<file path="src/rtl/alu_uart_bridge.sv">
// Command bridge between a byte-wide UART rx/tx pair and the ALU operand/opcode registers.
// Assembles multi-byte operands, streams results LSB first and reports sticky error flags.
module alu_uart_bridge #(
  parameter int NB_DATA        = 16,
  parameter int NB_ALU_OP      = 6,
  parameter int NB_TIMEOUT     = 16,
  parameter int TIMEOUT_CYCLES = 50000
) (
  input  logic                 i_clk,
  input  logic                 i_reset,
  input  logic [7:0]           i_rx_data,
  input  logic                 i_rx_done,
  input  logic                 i_tx_done,
  input  logic [NB_DATA-1:0]   i_alu_res,
  output logic                 o_tx_start,
  output logic [7:0]           o_tx_data,
  output logic [NB_ALU_OP-1:0] o_alu_op,
  output logic [NB_DATA-1:0]   o_alu_a,
  output logic [NB_DATA-1:0]   o_alu_b,
  output logic                 o_busy,
  output logic                 o_err
);

  localparam int NBYTES = NB_DATA / 8;
  localparam int NB_CNT = $clog2(NBYTES + 1);

  localparam logic [1:0] ST_IDLE = 2'd0;
  localparam logic [1:0] ST_RECV = 2'd1;
  localparam logic [1:0] ST_SEND = 2'd2;
  localparam logic [1:0] ST_WAIT = 2'd3;

  localparam logic [1:0] TGT_A  = 2'd0;
  localparam logic [1:0] TGT_B  = 2'd1;
  localparam logic [1:0] TGT_OP = 2'd2;

  localparam logic [7:0] CMD_GET_RES    = 8'h00;
  localparam logic [7:0] CMD_SET_A      = 8'h01;
  localparam logic [7:0] CMD_SET_B      = 8'h02;
  localparam logic [7:0] CMD_SET_OP     = 8'h03;
  localparam logic [7:0] CMD_GET_STATUS = 8'h04;

  logic [1:0]           state_q, state_d;
  logic [1:0]           tgt_q, tgt_d;
  logic [NB_CNT-1:0]    cnt_q, cnt_d;
  logic [NB_CNT-1:0]    left_q, left_d;
  logic [NB_DATA-1:0]   shadow_q, shadow_d;
  logic [NB_TIMEOUT-1:0] tmo_q, tmo_d;
  logic [NB_DATA-1:0]   tx_sh_q, tx_sh_d;
  logic                 tx_start_q, tx_start_d;
  logic [7:0]           tx_data_q, tx_data_d;
  logic [NB_DATA-1:0]   alu_a_q, alu_a_d;
  logic [NB_DATA-1:0]   alu_b_q, alu_b_d;
  logic [NB_ALU_OP-1:0] alu_op_q, alu_op_d;
  logic                 err_op_q, err_op_d;
  logic                 err_tmo_q, err_tmo_d;
  logic                 err_ovr_q, err_ovr_d;
  logic                 busy_q, err_q;
  logic                 set_op, set_tmo, set_ovr, clr_err, last_byte;
  logic [7:0]           status;

  assign status = {5'b0, err_ovr_q, err_tmo_q, err_op_q};

  always_comb begin
    state_d    = state_q;
    tgt_d      = tgt_q;
    cnt_d      = cnt_q;
    left_d     = left_q;
    shadow_d   = shadow_q;
    tmo_d      = tmo_q;
    tx_sh_d    = tx_sh_q;
    tx_start_d = 1'b0;
    tx_data_d  = tx_data_q;
    alu_a_d    = alu_a_q;
    alu_b_d    = alu_b_q;
    alu_op_d   = alu_op_q;
    set_op     = 1'b0;
    set_tmo    = 1'b0;
    set_ovr    = 1'b0;
    clr_err    = 1'b0;
    last_byte  = 1'b0;
    case (state_q)
      ST_IDLE: begin
        if (i_rx_done) begin
          case (i_rx_data)
            CMD_SET_A, CMD_SET_B, CMD_SET_OP: begin
              state_d  = ST_RECV;
              tgt_d    = (i_rx_data == CMD_SET_A) ? TGT_A :
                         (i_rx_data == CMD_SET_B) ? TGT_B : TGT_OP;
              cnt_d    = '0;
              tmo_d    = '0;
              shadow_d = '0;
            end
            // tx_start is raised on the transition so byte 0 leaves in the first SEND cycle
            CMD_GET_RES: begin
              state_d    = ST_SEND;
              tx_sh_d    = i_alu_res;
              left_d     = NB_CNT'(NBYTES);
              tx_start_d = 1'b1;
              tx_data_d  = i_alu_res[7:0];
            end
            CMD_GET_STATUS: begin
              state_d    = ST_SEND;
              tx_sh_d    = NB_DATA'(status);
              left_d     = NB_CNT'(1);
              tx_start_d = 1'b1;
              tx_data_d  = status;
              clr_err    = 1'b1;
            end
            default: set_op = 1'b1;
          endcase
        end
      end
      ST_RECV: begin
        if (i_rx_done) begin
          tmo_d = '0;
          for (int k = 0; k < NBYTES; k++) begin
            if (cnt_q == NB_CNT'(k)) shadow_d[8*k +: 8] = i_rx_data;
          end
          last_byte = (tgt_q == TGT_OP) || (cnt_q == NB_CNT'(NBYTES - 1));
          if (last_byte) begin
            state_d = ST_IDLE;
            case (tgt_q)
              TGT_A:   alu_a_d  = shadow_d;
              TGT_B:   alu_b_d  = shadow_d;
              default: alu_op_d = i_rx_data[NB_ALU_OP-1:0];
            endcase
          end else begin
            cnt_d = cnt_q + NB_CNT'(1);
          end
        end else if (tmo_q == NB_TIMEOUT'(TIMEOUT_CYCLES - 1)) begin
          set_tmo  = 1'b1;
          shadow_d = '0;
          state_d  = ST_IDLE;
        end else begin
          tmo_d = tmo_q + NB_TIMEOUT'(1);
        end
      end
      ST_SEND: begin
        set_ovr = i_rx_done;
        state_d = ST_WAIT;
      end
      default: begin
        set_ovr = i_rx_done;
        if (i_tx_done) begin
          if (left_q > NB_CNT'(1)) begin
            left_d     = left_q - NB_CNT'(1);
            tx_sh_d    = tx_sh_q >> 8;
            tx_data_d  = tx_sh_d[7:0];
            tx_start_d = 1'b1;
            state_d    = ST_SEND;
          end else begin
            state_d = ST_IDLE;
          end
        end
      end
    endcase
    // an event coinciding with the status-read clear leaves its flag set
    err_op_d  = (err_op_q  & ~clr_err) | set_op;
    err_tmo_d = (err_tmo_q & ~clr_err) | set_tmo;
    err_ovr_d = (err_ovr_q & ~clr_err) | set_ovr;
  end

  always_ff @(posedge i_clk or posedge i_reset) begin
    if (i_reset) begin
      state_q    <= ST_IDLE;
      tgt_q      <= TGT_A;
      cnt_q      <= '0;
      left_q     <= '0;
      shadow_q   <= '0;
      tmo_q      <= '0;
      tx_sh_q    <= '0;
      tx_start_q <= 1'b0;
      tx_data_q  <= 8'h00;
      alu_a_q    <= '0;
      alu_b_q    <= '0;
      alu_op_q   <= '0;
      err_op_q   <= 1'b0;
      err_tmo_q  <= 1'b0;
      err_ovr_q  <= 1'b0;
      busy_q     <= 1'b0;
      err_q      <= 1'b0;
    end else begin
      state_q    <= state_d;
      tgt_q      <= tgt_d;
      cnt_q      <= cnt_d;
      left_q     <= left_d;
      shadow_q   <= shadow_d;
      tmo_q      <= tmo_d;
      tx_sh_q    <= tx_sh_d;
      tx_start_q <= tx_start_d;
      tx_data_q  <= tx_data_d;
      alu_a_q    <= alu_a_d;
      alu_b_q    <= alu_b_d;
      alu_op_q   <= alu_op_d;
      err_op_q   <= err_op_d;
      err_tmo_q  <= err_tmo_d;
      err_ovr_q  <= err_ovr_d;
      busy_q     <= (state_d != ST_IDLE);
      err_q      <= err_op_d | err_tmo_d | err_ovr_d;
    end
  end

  assign o_tx_start = tx_start_q;
  assign o_tx_data  = tx_data_q;
  assign o_alu_a    = alu_a_q;
  assign o_alu_b    = alu_b_q;
  assign o_alu_op   = alu_op_q;
  assign o_busy     = busy_q;
  assign o_err      = err_q;

endmodule

</file>
<file path="config.mk">
export PLATFORM = asap7
export DESIGN_NAME = alu_uart_bridge
export DESIGN_NICKNAME = d
export VERILOG_FILES = /design/src/rtl/alu_uart_bridge.sv
export SDC_FILE = /design/constraint.sdc
export NUM_CORES = 1
export LEC_CHECK = 0
export ABC_AREA = 1
export BUFFER_PORTS_ARGS = -buffer_cell BUFx4_ASAP7_75t_R
export CAP_MARGIN = 10
export CELL_PAD_IN_SITES_DETAIL_PLACEMENT = 0
export CELL_PAD_IN_SITES_GLOBAL_PLACEMENT = 1
export CORE_MARGIN = 2.5
export CORE_UTILIZATION = 51
export CORNER = TC
export DETAILED_ROUTE_END_ITERATION = 7
export HOLD_SLACK_MARGIN = 2.0
export PLACE_DENSITY_LB_ADDON = 0.1
export SLEW_MARGIN = 10
export SYNTH_ARGS = -nofsm -noshare
export SYNTH_HDL_FRONTEND = slang
export SYNTH_SLANG_ARGS = --single-unit
export TNS_END_PERCENT = 1
</file>
<file path="constraint.sdc">
# times in ps, capacitances in fF
create_clock -name i_clk -period 490 [get_ports i_clk]
set_input_delay 24.5 -clock i_clk [delete_from_list [all_inputs] [get_ports i_clk]]
set_output_delay 24.5 -clock i_clk [all_outputs]
set_load 1 [all_outputs]
</file>
==> impl_metrics.py, run 1 <==
metrics = {
    "floorplan": {
        "die-height_um": 17.6,
        "core_area_sq_um": 152,
        "io-pin-count": 77,
        "start_util_pct": 53.2,
        "row_count": 45,
        "fp.dieW_um": 17.6,
        "floorplan.die_area_sq_um": 310,
    },
    "critical_path": {
        "slowest_delay_ps": 79,
        "timing.critical_path.cells": "INVx2, AND3x1, INVx2, OAI21x1, OAI21x1, AOI21x1",
        "crit_slowest_cell": "AND3x1_ASAP7_75t_R",
        "cp_data_required_time_ps": 539,
        "critical_path_class": "flip-flop to flip-flop",
        "worstPathArrival_ps": 409,
        "cp-end-kind": "flip-flop",
        "maximum_fanout_along_the_worst_path": 13,
        "critical_path_launch_point_type": "flip-flop",
    },
    "placed_design": {
        "pre_cts_ws_ps": 127,
        "placed_cell_area_sq_um": 93.2,
        "dp.cells": 813,
        "place.gp.congestion": 0.537,
        "io_buffers": 76,
        "hpwlAfterDp_um": 1160,
    },
    "timing": {
        "worst_pin_slew_ps": 263,
        "finalSetupViolations": 0,
        "final_min_period_over_clock_period_pct": 73.3,
        "finalWorstPathRequiredPeriod_ps": 359,
        "fmax_mhz": 2780,
        "finalHoldViolCount": 0,
        "timing.final.ws_setup_ps": 131,
        "hold_slack_ps": 3.02,
        "fin_worst_skew_ps": 5.37,
        "final-max-slew-violation-count": 0,
        "timing.slew.headroom_pct": 17.8,
        "timing.setup.tns_ps": 0,
        "rsz_0062_raised_after_global_routing": "false",
    },
    "clock_tree": {
        "tritoncts": "done",
        "cts_max_path_buffers": 2,
        "clock_latency_ps": 68,
        "clkTransAtPathRegs_ps": 30,
        "htree_levels": 3,
        "cts-root-buf": "BUFx4_ASAP7_75t_R",
        "postCtsSetupRepairBufs": 0,
        "cts-buffers-inserted": 9,
        "clkSinkCount": 100,
    },
    "routing": {
        "remaining_drc_errors": 0,
        "total_number_of_vias": 5286,
        "drt_first_pass_iters": 3,
        "route.m4.wl_um": 140,
        "drt-vias-per-instance": 6.12,
        "ant_nets": 0,
        "route.final.wire_length_um": 1550,
        "routed_wire_length_per_instance_um": 1.79,
        "initialDrtViolationCount": 96,
        "detail_route.wirelength.m2_um": 584,
        "m3_wirelength_um": 763,
    },
    "layout": {
        "utilization_pct": 64.1,
        "regArea_sq_um": 37.9,
        "drive_above_1_share_pct": 24.8,
        "post_layout_nonfiller_instances": 864,
        "area_of_the_multi_input_gates_sq_um": 35.1,
        "area.growth.synth_to_final_pct": 20.6,
        "antenna-diode-count": 0,
        "final_stage_net_count": 797,
        "final.fill_count": 827,
        "finish.instance_area_sq_um": 97.6,
    },
    "synth": {
        "flip_flop_and_latch_count_after_synthesis": 100,
        "syn-cell-area_sq_um": 80.9,
        "unique_masters_post_synth": 36,
        "synthesis.yosys.warnings": 1,
        "synth.yosys.seq_area_share_pct": 46.8,
        "syn_inst": 574,
        "synth_area_per_cell_sq_um": 0.141,
    },
    "power": {
        "vdd.ir_drop.worst_v": 0.00247,
        "fin_total_pwr_mw": 0.907,
        "cellPowerDensity_mw_per_mm2": 9290,
        "p_leak_nw": 70.9,
    },
    "job": {
        "cap_violations": 0,
    },
    "run_status": {
        "status": "finished, final reports clean",
    },
    "grt": {
        "grt_pass1_vias": 4994,
        "maximum_number_of_pins_on_one_net_before_global_route_repair": 80,
        "total_congestion_overflow": 0,
        "track_usage_pct": 6.22,
        "global_route_wire_length_before_repair_um": 2510,
    },
    "min_path": {
        "worstHoldPathType": "input pin to async pin",
    },
}
==> repair_timing <==
| action | in CTS | in global routing |
|---|---|---|
| endpoints found under the hold margin | 20 | 6 |
| resized for setup | 0 | 0 |
| hold buffers | 29 | 6 |
==> worst paths after layout <==
check,depth (start not counted),endpoint,startpoint,slack (ps)
max reg2reg,6,tmo_q[14]$_DFFE_PP0P_,state_q[0]$_DFF_PP0_,131
min,2,o_alu_a[3]$_DFFE_PP0P_,i_reset,3
max in group asynchronous,3,o_alu_a[6]$_DFFE_PP0P_,i_reset,347
min in group i_clk,3,o_alu_op[4]$_DFFE_PP0P_,i_rx_data[4],6
max,6,tmo_q[14]$_DFFE_PP0P_,state_q[0]$_DFF_PP0_,131
min reg2reg,1,o_alu_a[12]$_DFFE_PP0P_,o_alu_a[12]$_DFFE_PP0P_,55
==> final cells by class <==
type | count | area share (%)
clock buffers | 12 | 1.51
multi-input cells | 328 | 36.0
flip-flops and latches | 100 | 38.8
repair buffers | 112 | 10.7
well taps | 90 | 2.69
tie cells | 100 | 4.48
clock inverters | 4 | 0.374
inverters | 118 | 5.44
==> sequential cells by signal (all words and copies together) (netlist names) <==
signal / flops
err_ovr_q: 1
tgt_q: 2
err_tmo_q: 1
o_tx_start: 1
cnt_q: 2
left_q: 2
err_op_q: 1
o_alu_b: 16
o_alu_op: 6
o_err: 1
o_busy: 1
tmo_q: 16
o_alu_a: 16
state_q: 2
tx_sh_q: 16
shadow_q: 16
==> placed cells by master, fill, tap and decap left out, drive strengths merged <==
cell,synthesis,layout
OAI22,29,29
INV,118,122
DFFASRHQN,100,100
XOR2,7,7
AOI21,9,9
AND3,14,14
TIEHI,1,100
AO22,3,3
AND5,3,3
NOR3,3,3
OR3,3,3
XNOR2,2,2
OR2,1,1
OA21,13,13
AND4,3,3
OAI21,45,45
AND2,14,14
NAND3,7,7
AO32,1,1
NAND2,66,66
NOR2,59,59
BUF,27,124
AO21,45,45
OA22,1,1
==> routing by layer <==
metal  GRT usage, %  part of all wire [%]
M4             2.16                   9.0
M2             13.8                    38
M6                0                     0
M7                0                     0
M5             1.92                   3.9
M3             12.4                    49
==> critical path: cells and delay by family (launching register included) <==
kind	cells	cell delay (ps)
flops	1	78
compound gates	3	108
simple gates	1	79
buf+inv	2	71
==> cells in the mapped netlist <==
master,instances,area [sq um]
AND2x2_ASAP7_75t_R,12,1.05
AND2x4_ASAP7_75t_R,2,0.292
AND3x1_ASAP7_75t_R,12,1.05
AND3x2_ASAP7_75t_R,1,0.102
AND3x4_ASAP7_75t_R,1,0.204
AND4x1_ASAP7_75t_R,3,0.306
AND5x1_ASAP7_75t_R,1,0.117
AND5x2_ASAP7_75t_R,2,0.583
AO21x1_ASAP7_75t_R,43,3.76
AO21x2_ASAP7_75t_R,2,0.204
AO22x2_ASAP7_75t_R,3,0.437
AO32x1_ASAP7_75t_R,1,0.117
AOI21x1_ASAP7_75t_R,9,1.05
BUFx12f_ASAP7_75t_R,1,0.262
BUFx2_ASAP7_75t_R,13,0.948
BUFx3_ASAP7_75t_R,9,0.787
BUFx6f_ASAP7_75t_R,4,0.583
DFFASRHQNx1_ASAP7_75t_R,100,37.9
INVx1_ASAP7_75t_R,112,4.90
INVx2_ASAP7_75t_R,4,0.233
INVx3_ASAP7_75t_R,2,0.146
NAND2x1_ASAP7_75t_R,60,5.25
NAND2x2_ASAP7_75t_R,6,0.875
NAND3x1_ASAP7_75t_R,7,1.12
NOR2x1_ASAP7_75t_R,55,4.81
NOR2x2_ASAP7_75t_R,4,0.583
NOR3x1_ASAP7_75t_R,3,0.481
OA21x2_ASAP7_75t_R,13,1.33
OA22x2_ASAP7_75t_R,1,0.146
OAI21x1_ASAP7_75t_R,45,5.25
OAI22x1_ASAP7_75t_R,29,4.23
OR2x2_ASAP7_75t_R,1,0.0875
OR3x1_ASAP7_75t_R,3,0.262
TIEHIx1_ASAP7_75t_R,1,0.0437
XNOR2x2_ASAP7_75t_R,2,0.321
XOR2x2_ASAP7_75t_R,7,1.12
==> logic make-up (layout without fill, tap and decap cells) <==
kind of cell	Yosys count	in the layout	synth area share, %
compound gates	146	146	20.4
xor+xnor	9	9	1.78
buf+inv	145	246	9.71
flops	100	100	46.8
other cells	1	100	0.0540
simple gates	173	173	21.2
==> power by group <==
part / internal [mW] / switching, mW / total (mW)
Clock: 0.0598 / 0.0828 / 0.143
Combinational: 0.180 / 0.210 / 0.390
Sequential: 0.312 / 0.0618 / 0.374
Total: 0.552 / 0.355 / 0.907
Power figures use the tool's default switching activity.
==> inputs of run 2 (changes only) <==
--- a/config.mk
+++ b/config.mk
@@ -5,13 +5,13 @@
 export SDC_FILE = /design/constraint.sdc
 export NUM_CORES = 1
 export LEC_CHECK = 0
-export ABC_AREA = 1
+export ABC_AREA = 0
 export BUFFER_PORTS_ARGS = -buffer_cell BUFx4_ASAP7_75t_R
 export CAP_MARGIN = 10
 export CELL_PAD_IN_SITES_DETAIL_PLACEMENT = 0
 export CELL_PAD_IN_SITES_GLOBAL_PLACEMENT = 1
 export CORE_MARGIN = 2.5
-export CORE_UTILIZATION = 51
+export CORE_UTILIZATION = 42
 export CORNER = TC
 export DETAILED_ROUTE_END_ITERATION = 7
 export HOLD_SLACK_MARGIN = 2.0
==> constraint.sdc (replaced) <==
# times in ps, capacitances in fF
create_clock -name i_clk -period 310 [get_ports i_clk]
set_input_delay 15.5 -clock i_clk [delete_from_list [all_inputs] [get_ports i_clk]]
set_output_delay 15.5 -clock i_clk [all_outputs]
set_load 1 [all_outputs]
==> impl_metrics.py, run 2 <==
metrics = {
    "run_status": {
        "status": "complete, but fails checks",
        "violations": "negative setup slack",
    },
    "clock_tree": {
        "clkTransAtPathRegs_ps": 31,
        "clkSinkCount": 92,
        "cts_max_path_buffers": 2,
        "cts-buffers-inserted": 9,
        "tritoncts": "done",
        "postCtsSetupRepairBufs": 0,
        "clock_latency_ps": 67,
        "cells_resized_by_post_cts_repair": 0,
        "cts-root-buf": "BUFx4_ASAP7_75t_R",
        "htree_levels": 3,
    },
    "routing": {
        "detail_route.wirelength.m2_um": 587,
        "drt_first_pass_iters": 4,
        "initialDrtViolationCount": 100,
        "routed_wire_length_per_instance_um": 1.89,
        "drt-vias-per-instance": 6.28,
        "route.final.wire_length_um": 1510,
        "m3_wirelength_um": 762,
        "ant_nets": 0,
        "total_number_of_vias": 5023,
        "route.m4.wl_um": 114,
        "remaining_drc_errors": 0,
    },
    "synth": {
        "synth_area_per_cell_sq_um": 0.142,
        "synth.top_cells.by_count": "DFFASRHQNx1_ASAP7_75t_R, INVx1_ASAP7_75t_R, OA21x2_ASAP7_75t_R",
        "unique_masters_post_synth": 29,
        "syn-cell-area_sq_um": 68.2,
        "synthFlopType": "DFFASRHQNx1_ASAP7_75t_R",
        "synthDominantCellAreaShare_pct": 51.1,
        "post-synth-top-count-cell": "DFFASRHQNx1_ASAP7_75t_R",
        "flip_flop_and_latch_count_after_synthesis": 92,
        "synth_top_area_cell": "DFFASRHQNx1_ASAP7_75t_R",
        "synthesis.yosys.warnings": 1,
        "top_cells_by_area_synth": "DFFASRHQNx1_ASAP7_75t_R, OA21x2_ASAP7_75t_R, INVx1_ASAP7_75t_R",
        "syn_inst": 479,
        "synth.yosys.seq_area_share_pct": 51.1,
        "asyncSetResetFlopFracSynth_pct": 100,
    },
    "floorplan": {
        "start_util_pct": 43.3,
        "core_area_sq_um": 158,
        "fp.dieW_um": 17.7,
        "row_count": 46,
        "floorplan.die_area_sq_um": 315,
        "die-height_um": 17.7,
        "io-pin-count": 77,
    },
    "min_path": {
        "timing.hold.worst_endpoint": "tx_sh_q[5]$_DFFE_PP0P_",
        "hold_start": "i_alu_res[5]",
        "worstHoldPathType": "input pin to flip-flop",
        "holdPathStages": 4,
    },
    "timing": {
        "fmax_mhz": 3220,
        "timing.setup.tns_ps": -0.153,
        "finalHoldViolCount": 0,
        "fin_worst_skew_ps": 4.74,
        "timing.slew.headroom_pct": 64.4,
        "final-max-slew-violation-count": 0,
        "final_min_period_over_clock_period_pct": 100,
        "worst_pin_slew_ps": 114,
        "timing.final.ws_setup_ps": -0.153,
        "finalWorstPathRequiredPeriod_ps": 310,
        "hold_slack_ps": 5.51,
        "rsz_0062_raised_after_global_routing": "true",
        "finalSetupViolations": 1,
    },
    "layout": {
        "area.growth.synth_to_final_pct": 29.9,
        "drive_above_1_share_pct": 37.4,
        "final_stage_net_count": 731,
        "antenna-diode-count": 0,
        "utilization_pct": 56.2,
        "mostFrequentLayoutCells": "DFFASRHQNx1_ASAP7_75t_R, TIEHIx1_ASAP7_75t_R, INVx1_ASAP7_75t_R",
    },
    "placed_design": {
        "place.gp.congestion": 0.538,
        "hpwlAfterDp_um": 1120,
        "io_buffers": 76,
    },
    "critical_path": {
        "cp-end-kind": "flip-flop",
        "worstReg2RegStart": "tmo_q[1]$_DFFE_PP0P_",
        "r2r-end": "tmo_q[7]$_DFFE_PP0P_",
        "r2r_depth": 7,
        "worst_setup_path_startpoint": "tmo_q[1]$_DFFE_PP0P_",
        "maximum_fanout_along_the_worst_path": 12,
        "cp_data_required_time_ps": 360,
        "critical_path_class": "flip-flop to flip-flop",
        "critical_path_launch_point_type": "flip-flop",
        "register_to_register_path_setup_slack_ps": -0.2,
        "worstPathArrival_ps": 360,
    },
    "power": {
        "vdd.ir_drop.worst_v": 0.00369,
        "fin_total_pwr_mw": 1.07,
        "cellPowerDensity_mw_per_mm2": 12100,
        "p_leak_nw": 71.6,
    },
    "grt": {
        "grt_pass1_vias": 4694,
        "global_route_wire_length_before_repair_um": 2390,
        "track_usage_pct": 5.80,
        "total_congestion_overflow": 0,
        "maximum_number_of_pins_on_one_net_before_global_route_repair": 67,
    },
    "job": {
        "cap_violations": 0,
    },
}
run 2: worst max-delay path, cell delays in order, from the launching register on:
cell	delay, ps
DFFASRHQNx1_ASAP7_75t_R	70
OR4x1_ASAP7_75t_R	42
OR5x1_ASAP7_75t_R	47
OR4x1_ASAP7_75t_R	38
BUFx6f_ASAP7_75t_R	25
AND3x2_ASAP7_75t_R	22
XNOR2x2_ASAP7_75t_R	28
AND2x2_ASAP7_75t_R	19
run 2: area by class of cell:
| cell class | count | area (sq um) |
|---|---|---|
| Tie cell | 92 | 4.02 |
| Tap cell | 92 | 2.68 |
| Timing Repair Buffer | 159 | 14.5 |
| Fill cell | 862 | 69.0 |
| Clock inverter | 5 | 0.714 |
| Multi-Input combinational cell | 260 | 26.6 |
| Sequential cell | 92 | 34.9 |
| Inverter | 89 | 3.92 |
| Clock buffer | 11 | 1.30 |
run 2: how the worst max path moves through the flow:
stage / endpoint / cells after the start / slack [ps]
global route: tmo_q[7]$_DFFE_PP0P_ / 7 / -4
detailed placement: tmo_q[15]$_DFFE_PP0P_ / 7 / 7
finish: tmo_q[7]$_DFFE_PP0P_ / 7 / -0.2
global placement: tmo_q[15]$_DFFE_PP0P_ / 7 / 9
floorplan: tmo_q[7]$_DFFE_PP0P_ / 7 / -0.9
CTS: tmo_q[15]$_DFFE_PP0P_ / 7 / 0.2
run 2: stage by stage:
stage               setup slack [ps]  instances  instance area, sq um
floorplan                     -0.924        570                  72.2
global placement                9.29        734                  82.9
detailed placement              6.84        734                  82.9
CTS                            0.208        790                  87.9
global route                   -4.33        800                  88.6
finish                        -0.153        800                  88.6
run 2: per-layer routing:
metal | vias up | global-route usage, % | part of all wire (%)
M7 | - | 0 | 0
M6 | 0 | 0 | 0
M5 | 0 | 1.90 | 3.2
M4 | 57 | 1.65 | 7.5
M3 | 250 | 11.8 | 50
M2 | 2774 | 12.8 | 39
M1 | 1942 | - | -
run 2: timing repair:
item,in CTS,in global routing
hold buffers,40,10
endpoints found under the hold margin,56,10
setup endpoints to repair,0,11
run 2: logic make-up (layout without fill, tap and decap cells):
logic type	count (synthesis)	after routing	share of synthesized area [%]
flip-flops	92	92	51.1
other	1	92	0.0641
buffers and inverters	126	264	9.81
AND/OR/NAND/NOR	136	136	18.6
XOR/XNOR	11	11	2.63
AO/OA/AOI/OAI	113	113	17.8
run 2: report_power, final:
group | leakage [nW] | switching (mW) | internal (mW)
Sequential | 14.7 | 0.0478 | 0.366
Clock | 2.25 | 0.130 | 0.0867
Combinational | 54.7 | 0.212 | 0.226
==> inputs of run 3 (changes only) <==
--- a/config.mk
+++ b/config.mk
@@ -16,6 +16,7 @@
 export DETAILED_ROUTE_END_ITERATION = 7
 export HOLD_SLACK_MARGIN = 2.0
 export PLACE_DENSITY_LB_ADDON = 0.1
+export RECOVER_POWER = 25
 export SLEW_MARGIN = 10
 export SYNTH_ARGS = -nofsm -noshare
 export SYNTH_HDL_FRONTEND = slang
==> impl_metrics.py, run 3 (synthesis gave the netlist of run 2 again) <==
metrics = {
    "run_status": {
        "status": "complete, but fails checks",
        "violations": "negative setup slack",
    },
    "floorplan": {
        "die-height_um": 17.7,
        "start_util_pct": 43.3,
        "io-pin-count": 77,
        "row_count": 46,
        "fp.dieW_um": 17.7,
        "floorplan.die_area_sq_um": 315,
        "core_area_sq_um": 158,
    },
    "min_path": {
        "worstHoldPathType": "input pin to flip-flop",
        "hold_start": "i_alu_res[5]",
        "holdPathStages": 4,
    },
    "clock_tree": {
        "cts-buffers-inserted": 9,
        "postCtsSetupRepairBufs": 0,
        "htree_levels": 3,
        "clkSinkCount": 92,
        "cells_resized_by_post_cts_repair": 0,
        "cts_max_path_buffers": 2,
        "tritoncts": "done",
        "clock_latency_ps": 67,
        "clkTransAtPathRegs_ps": 31,
        "cts-root-buf": "BUFx4_ASAP7_75t_R",
    },
    "critical_path": {
        "register_to_register_path_setup_slack_ps": -0.2,
        "critical_path_launch_point_type": "flip-flop",
        "maximum_fanout_along_the_worst_path": 12,
        "r2r-end": "tmo_q[7]$_DFFE_PP0P_",
        "worstPathArrival_ps": 360,
        "cp_data_required_time_ps": 360,
        "setup.worst_path.end": "tmo_q[7]$_DFFE_PP0P_",
        "worst_setup_path_startpoint": "tmo_q[1]$_DFFE_PP0P_",
        "worstReg2RegStart": "tmo_q[1]$_DFFE_PP0P_",
        "cp-end-kind": "flip-flop",
        "critical_path_class": "flip-flop to flip-flop",
        "r2r_depth": 7,
    },
    "grt": {
        "grt_pass1_vias": 4694,
        "global_route_wire_length_before_repair_um": 2390,
        "maximum_number_of_pins_on_one_net_before_global_route_repair": 67,
        "track_usage_pct": 5.80,
        "total_congestion_overflow": 0,
    },
    "layout": {
        "area.growth.synth_to_final_pct": 29.7,
        "antenna-diode-count": 0,
        "final_stage_net_count": 731,
        "drive_above_1_share_pct": 37.3,
        "utilization_pct": 56.2,
        "finish.instance_area_sq_um": 88.5,
        "mostFrequentLayoutCells": "DFFASRHQNx1_ASAP7_75t_R, TIEHIx1_ASAP7_75t_R, INVx1_ASAP7_75t_R",
    },
    "routing": {
        "route.final.wire_length_um": 1510,
        "drt-vias-per-instance": 6.27,
        "drt_first_pass_iters": 3,
        "ant_nets": 0,
        "routed_wire_length_per_instance_um": 1.89,
        "total_number_of_vias": 5018,
        "initialDrtViolationCount": 100,
        "remaining_drc_errors": 0,
    },
    "placed_design": {
        "io_buffers": 76,
        "place.gp.congestion": 0.538,
        "placed_cell_area_sq_um": 82.9,
        "hpwlAfterDp_um": 1120,
    },
    "power": {
        "vdd.ir_drop.worst_v": 0.00369,
        "cellPowerDensity_mw_per_mm2": 12100,
        "fin_total_pwr_mw": 1.07,
        "p_leak_nw": 71.4,
    },
    "timing": {
        "timing.slew.headroom_pct": 9.58,
        "final-max-slew-violation-count": 0,
        "finalHoldViolCount": 0,
        "worst_pin_slew_ps": 289,
        "finalWorstPathRequiredPeriod_ps": 310,
        "timing.final.ws_setup_ps": -0.154,
        "final_min_period_over_clock_period_pct": 100,
        "finalSetupViolations": 1,
        "rsz_0062_raised_after_global_routing": "true",
        "fmax_mhz": 3220,
        "fin_worst_skew_ps": 4.74,
    },
    "job": {
        "cap_violations": 0,
    },
}
==> run 3: report_power, final <==
part / switching, mW / total [mW] / internal (mW)
logic: 0.212 / 0.438 / 0.226
clock network: 0.130 / 0.217 / 0.0867
registers: 0.0479 / 0.415 / 0.367
total: 0.391 / 1.07 / 0.679
==> run 3: stage by stage <==
step           setup TNS, ps  instances  hold slack, ps  worst slack [ps]
3_5_place_dp               0        734            44.2              6.84
2_1_floorplan          -1.14        570            22.1            -0.924
4_1_cts                    0        790            2.08             0.208
5_1_grt                -18.4        800            2.04             -4.33
3_3_place_gp               0        734            44.0              9.29
6_report              -0.154        800            5.51            -0.154
==> run 3: what timing repair did <==
| action | CTS | global route |
|---|---|---|
| hold buffers | 40 | 10 |
| hold endpoints to repair | 56 | 10 |
| endpoints found under the setup margin | 0 | 11 |
==> run 3: worst min path at each step <==
stage	endpoint	slack, ps
finish	tx_sh_q[5]$_DFFE_PP0P_	6
global route	tx_sh_q[6]$_DFFE_PP0P_	2
CTS	tx_sh_q[10]$_DFFE_PP0P_	2
detailed placement	o_tx_start$_DFF_PP0_	44
global placement	o_tx_start$_DFF_PP0_	44
floorplan	tx_sh_q[10]$_DFFE_PP0P_	22
==> run 3: cell type report <==
class                      count  area [sq um]
fill                         861          69.1
sequential                    92          34.9
multi-input combinational    260          26.6
timing repair buffer         159          14.4
tie                           92          4.02
inverter                      89          3.89
tap                           92          2.68
clock buffer                  11          1.30
clock inverter                 5         0.714
==> run 3: metal layers <==
layer  global-route usage [%]  vias to the layer above  wire, um
M7                          0                        -         0
M6                          0                        0         0
M5                       1.90                        0        48
M4                       1.65                       55       112
M3                       11.8                      244       762
M2                       12.8                     2777       588
M1                          -                     1942         -
==> run 3: worst max-delay path, stage by stage, from the launching register on <==
cell and delay, ps:
DFFASRHQNx1_ASAP7_75t_R 70, OR4x1_ASAP7_75t_R 42, OR5x1_ASAP7_75t_R 47, OR4x1_ASAP7_75t_R 38
BUFx6f_ASAP7_75t_R 25, AND3x2_ASAP7_75t_R 22, XNOR2x2_ASAP7_75t_R 28, AND2x2_ASAP7_75t_R 19
